$ cat config.mk
export PLATFORM = ihp-sg13g2
export DESIGN_NAME = ram_block_reader
export DESIGN_NICKNAME = d
export VERILOG_FILES = /design/src/rtl/mem_pkg.sv /design/src/rtl/ram_block_reader_rd_out_stage.sv /design/src/rtl/ram_block_reader.sv
export SDC_FILE = /design/constraint.sdc
export NUM_CORES = 1
export LEC_CHECK = 0
export ABC_AREA = 1
export CAP_MARGIN = 20
export CORE_ASPECT_RATIO = 2
export CORE_UTILIZATION = 50
export CTS_CLUSTER_SIZE = 5
export DETAILED_ROUTE_END_ITERATION = 7
export DONT_BUFFER_PORTS = 1
export GPL_TIMING_DRIVEN = 1
export PLACE_DENSITY = 0.66
export RECOVER_POWER = 50
export SYNTH_ARGS = -nofsm -noshare
export SYNTH_HDL_FRONTEND = slang
export SYNTH_SLANG_ARGS = --single-unit
$ cat constraint.sdc
create_clock -name clk -period 1.8 [get_ports clk]
set_input_delay 0.27 -clock clk [delete_from_list [all_inputs] [get_ports clk]]
set_output_delay 0.27 -clock clk [all_outputs]
set_load 0.01 [all_outputs]
$ cat src/rtl/mem_pkg.sv
`default_nettype none
// ============================================================================
// Module  : mem_pkg
// Brief   : Shared RAM widths, access-direction encoding and reader FSM states.
// Revision: 1.0 - initial release
// ============================================================================
package mem_pkg;

    localparam int ADDR_W = 16;
    localparam int DATA_W = 32;
    localparam int CNT_W  = 16;

    localparam logic RAM_READ  = 1'b1;
    localparam logic RAM_WRITE = 1'b0;

    typedef enum logic [1:0] {
        IDLE  = 2'd0,
        ISSUE = 2'd1,
        HOLD  = 2'd2,
        DONE  = 2'd3
    } state_t;

endpackage : mem_pkg
`default_nettype wire

$ cat src/rtl/ram_block_reader_rd_out_stage.sv
`default_nettype none
// ============================================================================
// Module  : rd_out_stage
// Brief   : Output holding register with valid/ready handoff and XOR checksum.
// Revision: 1.0 - initial release
// ============================================================================
module rd_out_stage #(
    parameter int ADDR_W = mem_pkg::ADDR_W,
    parameter int DATA_W = mem_pkg::DATA_W
) (
    input  logic              clk,
    input  logic              rst,
    input  logic              capture,
    input  logic              flush,
    input  logic              clear_sum,
    input  logic [DATA_W-1:0] cap_data,
    input  logic [ADDR_W-1:0] cap_addr,
    input  logic              out_ready,
    output logic              out_valid,
    output logic [DATA_W-1:0] out_data,
    output logic [ADDR_W-1:0] out_addr,
    output logic [DATA_W-1:0] checksum,
    output logic              handoff
);
    import mem_pkg::*;

    logic              valid_q, valid_d;
    logic [DATA_W-1:0] data_q,  data_d;
    logic [ADDR_W-1:0] addr_q,  addr_d;
    logic [DATA_W-1:0] sum_q,   sum_d;

    // A cancel on the handoff edge suppresses the handoff entirely.
    assign handoff = valid_q & out_ready & ~flush;

    always_comb begin
        valid_d = valid_q;
        data_d  = data_q;
        addr_d  = addr_q;
        sum_d   = sum_q;
        if (clear_sum) begin
            sum_d = '0;
        end
        if (handoff) begin
            valid_d = 1'b0;
            sum_d   = sum_q ^ data_q;
        end
        if (flush) begin
            valid_d = 1'b0;
        end
        if (capture) begin
            valid_d = 1'b1;
            data_d  = cap_data;
            addr_d  = cap_addr;
        end
    end

    always_ff @(posedge clk) begin
        if (rst) begin
            valid_q <= 1'b0;
            data_q  <= '0;
            addr_q  <= '0;
            sum_q   <= '0;
        end else begin
            valid_q <= valid_d;
            data_q  <= data_d;
            addr_q  <= addr_d;
            sum_q   <= sum_d;
        end
    end

    assign out_valid = valid_q;
    assign out_data  = data_q;
    assign out_addr  = addr_q;
    assign checksum  = sum_q;

endmodule : rd_out_stage
`default_nettype wire

$ cat src/rtl/ram_block_reader.sv
`default_nettype none
// ============================================================================
// Module  : ram_block_reader
// Brief   : Reads COUNT contiguous RAM words from BASE and streams them out.
// Revision: 1.0 - initial release
// ============================================================================
module ram_block_reader #(
    parameter int ADDR_W = mem_pkg::ADDR_W,
    parameter int DATA_W = mem_pkg::DATA_W,
    parameter int RD_LAT = 1
) (
    input  logic              clk,
    input  logic              rst,
    input  logic              start,
    input  logic [ADDR_W-1:0] base_addr,
    input  logic [15:0]       count,
    input  logic              abort,
    output logic              busy,
    output logic              done,
    output logic              out_valid,
    input  logic              out_ready,
    output logic [DATA_W-1:0] out_data,
    output logic [ADDR_W-1:0] out_addr,
    output logic [DATA_W-1:0] checksum,
    output logic              ram_enable,
    output logic              ram_read_write,
    output logic [ADDR_W-1:0] ram_address,
    output logic [DATA_W-1:0] ram_d_in,
    input  logic [DATA_W-1:0] ram_d_out
);
    import mem_pkg::*;

    localparam int                LAT_W    = 2;
    localparam logic [LAT_W-1:0]  LAT_INIT = LAT_W'(RD_LAT - 1);

    state_t            state_q,       state_d;
    logic [ADDR_W-1:0] cur_addr_q,    cur_addr_d;
    logic [CNT_W-1:0]  remaining_q,   remaining_d;
    logic [LAT_W-1:0]  lat_cnt_q,     lat_cnt_d;
    logic              busy_q,        busy_d;
    logic              done_q,        done_d;
    logic              ram_enable_q,  ram_enable_d;
    logic              ram_rw_q,      ram_rw_d;
    logic [ADDR_W-1:0] ram_address_q, ram_address_d;

    logic              capture;
    logic              clear_sum;
    logic              handoff;
    logic              abort_act;
    logic [ADDR_W-1:0] next_addr;

    assign abort_act = abort & (state_q != IDLE);
    assign next_addr = cur_addr_q + ADDR_W'(1);

    always_comb begin
        state_d       = state_q;
        cur_addr_d    = cur_addr_q;
        remaining_d   = remaining_q;
        lat_cnt_d     = lat_cnt_q;
        busy_d        = busy_q;
        done_d        = 1'b0;
        ram_enable_d  = ram_enable_q;
        ram_rw_d      = ram_rw_q;
        ram_address_d = ram_address_q;
        capture       = 1'b0;
        clear_sum     = 1'b0;

        unique case (state_q)
            IDLE: begin
                if (start) begin
                    cur_addr_d  = base_addr;
                    remaining_d = count;
                    clear_sum   = 1'b1;
                    busy_d      = 1'b1;
                    if (count == '0) begin
                        state_d = DONE;
                        done_d  = 1'b1;
                    end else begin
                        state_d       = ISSUE;
                        ram_enable_d  = 1'b1;
                        ram_rw_d      = RAM_READ;
                        ram_address_d = base_addr;
                        lat_cnt_d     = LAT_INIT;
                    end
                end
            end
            ISSUE: begin
                // Address is held until the RD_LAT-th edge, where data is sampled.
                if (lat_cnt_q == '0) begin
                    capture      = 1'b1;
                    state_d      = HOLD;
                    ram_enable_d = 1'b0;
                    ram_rw_d     = RAM_WRITE;
                end else begin
                    lat_cnt_d = lat_cnt_q - LAT_W'(1);
                end
            end
            HOLD: begin
                if (handoff) begin
                    cur_addr_d  = next_addr;
                    remaining_d = remaining_q - CNT_W'(1);
                    if (remaining_q == CNT_W'(1)) begin
                        state_d = DONE;
                        done_d  = 1'b1;
                    end else begin
                        state_d       = ISSUE;
                        ram_enable_d  = 1'b1;
                        ram_rw_d      = RAM_READ;
                        ram_address_d = next_addr;
                        lat_cnt_d     = LAT_INIT;
                    end
                end
            end
            DONE: begin
                state_d = IDLE;
                busy_d  = 1'b0;
            end
            default: begin
                state_d = IDLE;
            end
        endcase

        if (abort_act) begin
            state_d      = IDLE;
            busy_d       = 1'b0;
            done_d       = 1'b0;
            ram_enable_d = 1'b0;
            ram_rw_d     = RAM_WRITE;
            capture      = 1'b0;
        end
    end

    always_ff @(posedge clk) begin
        if (rst) begin
            state_q       <= IDLE;
            cur_addr_q    <= '0;
            remaining_q   <= '0;
            lat_cnt_q     <= '0;
            busy_q        <= 1'b0;
            done_q        <= 1'b0;
            ram_enable_q  <= 1'b0;
            ram_rw_q      <= RAM_WRITE;
            ram_address_q <= '0;
        end else begin
            state_q       <= state_d;
            cur_addr_q    <= cur_addr_d;
            remaining_q   <= remaining_d;
            lat_cnt_q     <= lat_cnt_d;
            busy_q        <= busy_d;
            done_q        <= done_d;
            ram_enable_q  <= ram_enable_d;
            ram_rw_q      <= ram_rw_d;
            ram_address_q <= ram_address_d;
        end
    end

    rd_out_stage #(
        .ADDR_W (ADDR_W),
        .DATA_W (DATA_W)
    ) u_out_stage (
        .clk       (clk),
        .rst       (rst),
        .capture   (capture),
        .flush     (abort_act),
        .clear_sum (clear_sum),
        .cap_data  (ram_d_out),
        .cap_addr  (cur_addr_q),
        .out_ready (out_ready),
        .out_valid (out_valid),
        .out_data  (out_data),
        .out_addr  (out_addr),
        .checksum  (checksum),
        .handoff   (handoff)
    );

    assign busy           = busy_q;
    assign done           = done_q;
    assign ram_enable     = ram_enable_q;
    assign ram_read_write = ram_rw_q;
    assign ram_address    = ram_address_q;
    assign ram_d_in       = '0;

endmodule : ram_block_reader
`default_nettype wire

==> results of run 1 <==
## stage by stage
step | instances | setup WS, ns
final | 1013 | 0.168
after CTS | 1009 | 0.0390
after global placement | 950 | 0.115
after detailed placement | 950 | 0.0504
after global routing | 1013 | -0.0124
after floorplan | 958 | 0.300
## power groups by stage
stage	Combinational [uW]	Sequential [uW]	Clock, uW
floorplan	1600	5500	0
global placement	1900	5710	0
detailed placement	1960	5720	0
CTS	1990	5690	3770
global route	2320	5760	3920
finish	2060	5670	3750
## cell families (layout without fill, tap and decap cells)
logic type,count (synthesis),count (layout),synth area share [%]
AOI/OAI and AO/OA,258,258,19.8
xor gates and xnor gates,15,15,1.78
buffers and inverters,184,239,10.4
DFF,136,136,54.5
other,2,168,0.119
and+or+nand+nor,197,197,13.3
## cell usage in the layout, fill, tap and decap left out, types with 16 or more instances in the layout
cell type  synthesis  final
nand2_1           53     51
dfrbpq_1         136    136
buf_1             64     55
tielo              1     32
buf_16             0     16
buf_8              4     34
a21oi_1          118    117
inv_1            107    114
nor2_1            74     71
o21ai_1          119    119
tiehi              1    136
## registers in the layout, indices dropped and copies added (netlist names)
| signal | count |
|---|---|
| lat_cnt_q | 2 |
| state_q | 2 |
| ram_read_write | 1 |
| u_out_stage.out_data | 32 |
| done | 1 |
| busy | 1 |
| u_out_stage.checksum | 32 |
| u_out_stage.out_valid | 1 |
| ram_address | 16 |
| remaining_q | 16 |
| u_out_stage.out_addr | 16 |
| cur_addr_q | 16 |
## worst max-delay path by stage
stage	from	endpoint	slack [ns]
after floorplan	cur_addr_q[0]	ram_address[15]	0.30
after global placement	abort	remaining_q[7]	0.11
after detailed placement	abort	remaining_q[7]	0.05
after CTS	state_q[1]	remaining_q[7]	0.04
after global routing	remaining_q[0]	remaining_q[15]	-0.01
final	remaining_q[0]	remaining_q[14]	0.17
## routing by layer
| layer | share of wire (%) | track usage (%) | up-vias | wire length [microns] |
|---|---|---|---|---|
| Metal1 | - | - | 2963 | - |
| Metal2 | 53 | 24.7 | 2561 | 13900 |
| Metal3 | 45 | 14.9 | 110 | 11900 |
| Metal4 | 2.5 | 0 | 4 | 652 |
| Metal5 | 0.030 | 0 | - | 8 |
## final cells by class
type                            instances  area [sq um]  area share (%)
Multi-Input combinational cell        470          4290            28.8
Inverter                              107           584            3.91
Tie cell                              168          1220            8.17
Clock buffer                           49          1500            10.1
Timing Repair Buffer                   75           621            4.16
Clock inverter                          8          43.5           0.292
Sequential cell                       136          6660            44.6
## worst min-delay path: stages
cell     delay, ns
nor2_1        0.04
nand2_1       0.04
a21oi_1       0.03
## timing repair
item	4_1_cts	5_1_grt
resized for setup	0	15
setup buffers	0	2
hold buffers	2	0
hold endpoints to repair	17	0
endpoints found under the setup margin	0	36
==> impl_metrics.ini, run 1 <==
[yosys]
synth_cell_types = 29
netlist_instances = 792
syn_area_per_cell_sq_um = 15.4
ys_top_cells_by_area = dfrbpq_1 (55%), o21ai_1 (8.8%), a21oi_1 (8.8%)
yosys.area.top_type = dfrbpq_1
synth_top_cell_area_share_pct = 54.5
ys_seq_elements = 136
synth_commonest_cells = dfrbpq_1 (136), o21ai_1 (119), a21oi_1 (118), inv_1 (107), nor2_1 (74)
ys_seq_area_share_pct = 54.5
synth_flop_cell = dfrbpq_1
synth.most_common_cell = dfrbpq_1
synthesis.area_sq_um = 12200
yosysWarnings = 1

[setup_path]
r2r-end = remaining_q[14]
crit_fanout = 4
crit_path_max_incr_delay_ns = 0.21
regToRegSetupSlack_ns = 0.17
ff2ff_path_depth = 15
cp_cell_sequence = nor2_2, nand2_2, nor2_2, nand2_1, nor2_2, inv_1, nor2_2, nand2_2, nor3_2, nand2_1, nor2_1, inv_1, o21ai_1, nand2_1, a21oi_1
worstReg2RegStart = remaining_q[0]
crit_buf_inv = 2
start_kind = flop
cp.arrival_ns = 1.87
crit_path_end_kind = flop
path_delay_family = simple AND/OR/NAND/NOR gates
worstSetupPathDepth = 15
critPathMostFrequentCell = nor2_2
crit_type = reg -> reg
cpMaxStageDelayCell = dfrbpq_1
worstPathRequired_ns = 2.04

[finish]
final_nets = 1076
num_antenna_cells = 0
fill_cells = 1280
final_area_sq_um = 14900
drive_gt1_share_pct = 8.59
final_core_util_pct = 61.9
area_growth_pct = 22.2

[sta]
hold_slack_ns = 0.0448
setup_tns_ns = 0
finalHoldViolCount = 0
fin_crit_sh_pct = 90.7
max_slew_margin_pct = 84.4
setup-violations-final = 0
skew_ns = 0.00703
drv_fanout = 1
worstMarginPinSlew_ns = 0.390
clock.fmax_mhz = 613
slew_violations = 0
fin_crit_ns = 1.63

[power]
swShare_pct = 25.9
leakage_uw = 0.653
cell_internal_pwr_uw = 8500
p_comb_share_pct = 17.9
power.density_nw_per_um2 = 769
max-vdd-ir-drop_mv = 31.0
p_clk_share_pct = 32.7
finalPower_uw = 11500
p_sw_uw = 2980
seqPwrFrac_pct = 49.4

[drt]
drc = 0
routed_via_density = 5.57
routedWlPerCell_microns = 26.1
drtIter0Drc = 281
drt_wl_total_microns = 26400
antenna_left = 0
drt_pass1_iterations = 5
vias = 5638

[clocking]
insertion_delay_ns = 0.36
cts_tree = done
root_buffer = buf_8
path_clk_slew_ns = 0.03
clock-sinks = 136
cts_inserted_buffers = 49
cts_htree_levels = 5
clockBufferDepth = 3

[grt]
grt_start_max_net_pins = 18
antenna_found_initial = 0
grt_use_total_pct = 9.59
grt_pass1_wl_microns = 39800
overflow = 0
grt_pass1_vias = 5536

[hold_path]
hold_start = rst
hold_path.class = in -> reg
min_to = done
holdPathStages = 3

[placed_design]
dp_hpwl_microns = 20900
portBuffers = 0
place_congestion = 0.580
placed_cell_area_sq_um = 13300

[die]
die_area_sq_um = 37300
core.rowCount = 58
start_util_pct = 50.7
die_width_microns = 146
dieHeight_microns = 256
tapCellCount = 0
io_pins = 202
core_sq_um = 24100

[run_status]
run_status = complete, but fails checks
violations = max-fanout violations

[flow_run]
max_cap_viol_count = 0
Note: power is estimated with default switching activity, not from simulation.
==> inputs of run 2 (changes only) <==
CELL_PAD_IN_SITES_DETAIL_PLACEMENT = 0   (was unset)
CELL_PAD_IN_SITES_GLOBAL_PLACEMENT = 2   (was unset)
CORE_UTILIZATION = 39   (was 50)
PLACE_DENSITY = 0.8   (was 0.66)
==> run 2 against run 1 <==
Compared with the run above:
- sequential power hardly changed
- combinational power is 2% higher
- the run still ends with max-fanout violations unresolved
- hold slack worse by 0.0048 ns
- critical path depth stayed put
- largest power group unchanged
- via count is 0.48% higher
- flip-flop and latch count stayed put
==> impl_metrics.ini, run 2 (synthesis gave the netlist of run 1 again) <==
[die]
tapCellCount = 0
core_sq_um = 30700
die_width_microns = 160
core.rowCount = 65
dieHeight_microns = 285
start_util_pct = 39.8
die_area_sq_um = 45700
io_pins = 202

[finish]
fill_cells = 1803
area_growth_pct = 22.5
final_core_util_pct = 48.8
num_antenna_cells = 0
drive_gt1_share_pct = 7.41
final_nets = 1088
final_cell_mix = dfrbpq_1 (136), tiehi (136), o21ai_1 (119), a21oi_1 (117), inv_1 (115)
fin_cells = 1025

[sta]
fin_crit_ns = 1.64
setup-violations-final = 0
max_slew_margin_pct = 88.9
worstMarginPinSlew_ns = 0.279
clock.fmax_mhz = 610
rsz0062_at_grt = no
fin_crit_sh_pct = 91.1
skew_ns = 0.00858
slew_violations = 0
setup_tns_ns = 0
setup_slack_ns = 0.161
finalHoldViolCount = 0
drv_fanout = 1

[drt]
routedWlPerCell_microns = 27.5
drt_pass1_iterations = 4
drtIter0Drc = 325
antenna_left = 0
drc = 0
drt_wl_total_microns = 28200
vias = 5665
routed_via_density = 5.53

[clocking]
cts_htree_levels = 5
cts_inserted_buffers = 49
root_buffer = buf_8
clockBufferDepth = 3
insertion_delay_ns = 0.37
clock-sinks = 136
path_clk_slew_ns = 0.03
cts_tree = done

[setup_path]
cp.arrival_ns = 1.88
crit_path_max_incr_delay_ns = 0.20
crit_buf_inv = 3
start_kind = flop
crit_type = reg -> reg
path_delay_family = simple AND/OR/NAND/NOR gates
crit_fanout = 4
worstPathRequired_ns = 2.04
cp_cell_sequence = inv_1, nand3b_1, nor2_1, nand2_1, nor2_2, inv_1, nor2_2, nand2_2, nor3_2, nand2_1, nor2_2, inv_1, o21ai_1, nand2_1, a21oi_1
cpMaxStageDelayCell = dfrbpq_1
crit_path_end_kind = flop

[grt]
grt_use_total_pct = 8.26
top_usage_layer = Metal2
use_metal3_pct = 12.7
grt_use_metal4_pct = 0.119
grt_start_max_net_pins = 19
overflow = 0
grt_pass1_wl_microns = 41300
grt_pass1_vias = 5489
antenna_found_initial = 0
grtUsagemetal2_pct = 21.2

[power]
power.density_nw_per_um2 = 772
leakage_uw = 1.06
max-vdd-ir-drop_mv = 8.43

[placed_design]
portBuffers = 0
preCtsSetupSlack_ns = 0.0230
dp.cells = 959
place_congestion = 0.526
dp_hpwl_microns = 22700

[run_status]
violations = max-fanout violations
run_status = complete, but fails checks

[hold_path]
hold_path.class = in -> reg

[flow_run]
max_cap_viol_count = 0
==> run 2: layout make-up <==
cell class	count	area [sq um]	share of cell area, %
Tie cell	168	1220	8.15
Inverter	107	582	3.89
Timing Repair Buffer	87	662	4.43
Clock buffer	49	1500	10.1
Sequential cell	136	6660	44.5
Multi-Input combinational cell	470	4290	28.7
Clock inverter	8	43.5	0.291
==> run 2: report_power, final <==
group	total (uW)	internal (uW)	switching [uW]
clock	3750	2640	1110
sequential	5690	5140	549
combinational	2110	716	1400
total	11500	8500	3050
==> run 2: repair_timing <==
| action | CTS | global route |
|---|---|---|
| setup buffers | 0 | 5 |
| resized for setup | 0 | 11 |
| setup endpoints to repair | 0 | 29 |
| hold endpoints to repair | 18 | 0 |
| hold buffers | 1 | 0 |
==> run 2: routing by layer <==
layer	wire [microns]	part of all wire (%)
Metal4	767	2.7
Metal5	0	0
Metal2	14700	52
Metal3	12700	45
==> run 2: final timing paths <==
check / start / depth (start not counted) / slack, ns / endpoint
max: remaining_q[3] / 15 / 0.16 / remaining_q[14]
min: ram_d_out[31] / 2 / 0.04 / u_out_stage.out_data[31]
max reg2reg: remaining_q[3] / 15 / 0.16 / remaining_q[14]
min reg2reg: lat_cnt_q[1] / 2 / 0.28 / lat_cnt_q[1]
==> run 2: through the flow <==
stage          total power [uW]  hold WS (ns)  instance area, sq um
2_1_floorplan              7100         0.255                 13400
3_3_place_gp               7720         0.265                 13300
3_5_place_dp               7790         0.273                 13300
5_1_grt                   12100        0.0111                 15000
6_report                  11500        0.0400                 15000
4_1_cts                   11600        0.0131                 14900
==> inputs of run 3 (changes only) <==
==> constraint.sdc (replaced) <==
create_clock -name clk -period 1.8 [get_ports clk]
set_input_delay 0.36 -clock clk [delete_from_list [all_inputs] [get_ports clk]]
set_output_delay 0.36 -clock clk [all_outputs]
set_load 0.01 [all_outputs]
==> run 3 against run 2 <==
Compared with the run above:
- the flow still finishes with violations (max-fanout violations)
- via count is 1.8% lower
- largest cell class unchanged
- critical path type unchanged
- first-iteration DRC count fell by 2.5%
- wire length shrank 0.65%
- register-to-register slack barely moved
- non-clock buffer count shrank 6
- final area is 0.11% lower
- combinational power barely moved
- utilization fell by 0.053 points
- critical endpoint is now remaining_q[9]
- total power hardly changed
- sequential share of layout area about the same
- die area unchanged
- flip-flop and latch count stayed put
==> impl_metrics.ini, run 3 (synthesis gave the netlist of run 1 again) <==
[setup_path]
worstReg2RegStart = state_q[1]
r2r-end = remaining_q[9]
crit_fanout = 8
crit_path_max_incr_delay_ns = 0.22
cpMaxStageDelayCell = dfrbpq_1
cp_cell_sequence = nor2_1, nor2_1, nor2b_2, nand2_2, a22oi_1, inv_1, nor2_1, inv_1, buf_2, buf_2, buf_2, a21o_1, a221oi_1
start_kind = flop
crit_path_end_kind = flop
regToRegSetupSlack_ns = 0.16
ff2ff_path_depth = 13
crit_type = reg -> reg
cp.arrival_ns = 1.86
worstPathRequired_ns = 2.02

[sta]
max_slew_margin_pct = 88.8
fin_crit_sh_pct = 90.9
skew_ns = 0.00848
setup-violations-final = 0
clock.fmax_mhz = 611
slew_violations = 0
hold_slack_ns = 0.0532
drv_fanout = 1
finalHoldViolCount = 0
worstMarginPinSlew_ns = 0.281
fin_crit_ns = 1.64

[grt]
grt_use_total_pct = 8.28
grt_pass1_vias = 5608
grt_start_max_net_pins = 22
overflow = 0
grt_pass1_wl_microns = 42000
antenna_found_initial = 0

[drt]
metal4_length_microns = 251
drc = 0
drt_pass1_iterations = 4
drtIter0Drc = 317
routed_via_density = 5.46
vias = 5565
metal3_length_microns = 12600
routedWlPerCell_microns = 27.5
drt_wl_total_microns = 28000
routedLengthmetal2_microns = 15200
antenna_left = 0

[power]
leakage_uw = 1.05
finalPower_uw = 11500
max-vdd-ir-drop_mv = 13.2
power.density_nw_per_um2 = 772

[flow_run]
max_cap_viol_count = 0

[finish]
final_area_sq_um = 14900
area_growth_pct = 22.3
fill_cells = 1851
final_cell_mix = dfrbpq_1 (136), tiehi (136), o21ai_1 (119), a21oi_1 (117), inv_1 (115)
drive_gt1_share_pct = 8.34
num_antenna_cells = 0
final_core_util_pct = 48.7
final_nets = 1082

[die]
die_area_sq_um = 45700
io_pins = 202
core_sq_um = 30700
core.rowCount = 65
dieHeight_microns = 285
tapCellCount = 0
start_util_pct = 39.8
die_width_microns = 160

[clocking]
cts_inserted_buffers = 49
clock-sinks = 136
root_buffer = buf_8
cts_tree = done
cts_htree_levels = 5
path_clk_slew_ns = 0.03
clockBufferDepth = 3
insertion_delay_ns = 0.37

[hold_path]
hold_path.class = in -> reg
hold_start = rst
holdPathStages = 1
min_to = remaining_q[4]

[placed_design]
place_congestion = 0.531
portBuffers = 0
dp_hpwl_microns = 22700
placed_cell_area_sq_um = 13300

[run_status]
run_status = complete, but fails checks
violations = max-fanout violations
run 3: where the power goes:
group	total, uW	internal, uW	switching [uW]
registers	5690	5140	557
clock network	3750	2640	1100
logic	2100	725	1380
run 3: how the worst max path moves through the flow:
| stage | start | endpoint | slack (ns) | depth (start not counted) |
|---|---|---|---|---|
| after global routing | remaining_q[3] | ram_address[15] | -0.009 | 10 |
| final | state_q[1] | remaining_q[9] | 0.16 | 13 |
| after floorplan | cur_addr_q[0] | ram_address[15] | 0.30 | 11 |
| after global placement | abort | remaining_q[13] | 0.03 | 14 |
| after detailed placement | abort | remaining_q[13] | -0.04 | 14 |
| after CTS | state_q[1] | remaining_q[13] | 0.02 | 14 |
run 3: what timing repair did:
| item | CTS | global route |
|---|---|---|
| setup buffers | 0 | 2 |
| setup endpoints to repair | 0 | 38 |
| gates resized for setup | 0 | 16 |
| hold buffers | 0 | 0 |
run 3: layout make-up:
type / instances / area [sq um] / area share (%)
Sequential cell: 136 / 6660 / 44.6
Tie cell: 168 / 1220 / 8.16
Clock inverter: 8 / 43.5 / 0.291
Clock buffer: 49 / 1500 / 10.1
Multi-Input combinational cell: 470 / 4300 / 28.8
Timing Repair Buffer: 81 / 635 / 4.25
Inverter: 107 / 582 / 3.90
run 3: layer usage:
layer | part of all wire [%] | GRT usage, %
Metal2 | 54 | 21.2
Metal3 | 45 | 12.9
Metal4 | 0.90 | 0
Metal5 | 0 | 0
run 3: metrics by stage:
step / TNS, ns / instances / worst slack (ns)
3_3_place_gp: 0 / 960 / 0.0287
2_1_floorplan: 0 / 958 / 0.300
3_5_place_dp: -0.141 / 960 / -0.0430
4_1_cts: 0 / 1017 / 0.0197
6_report: 0 / 1019 / 0.164
5_1_grt: -0.00899 / 1019 / -0.00899
run 3: worst max-delay path: cells and delay by family (launching register included):
kind            cells  cell delay [ns]
buf+inv             5             0.49
compound gates      3             0.36
flops               1             0.22
simple gates        5             0.43
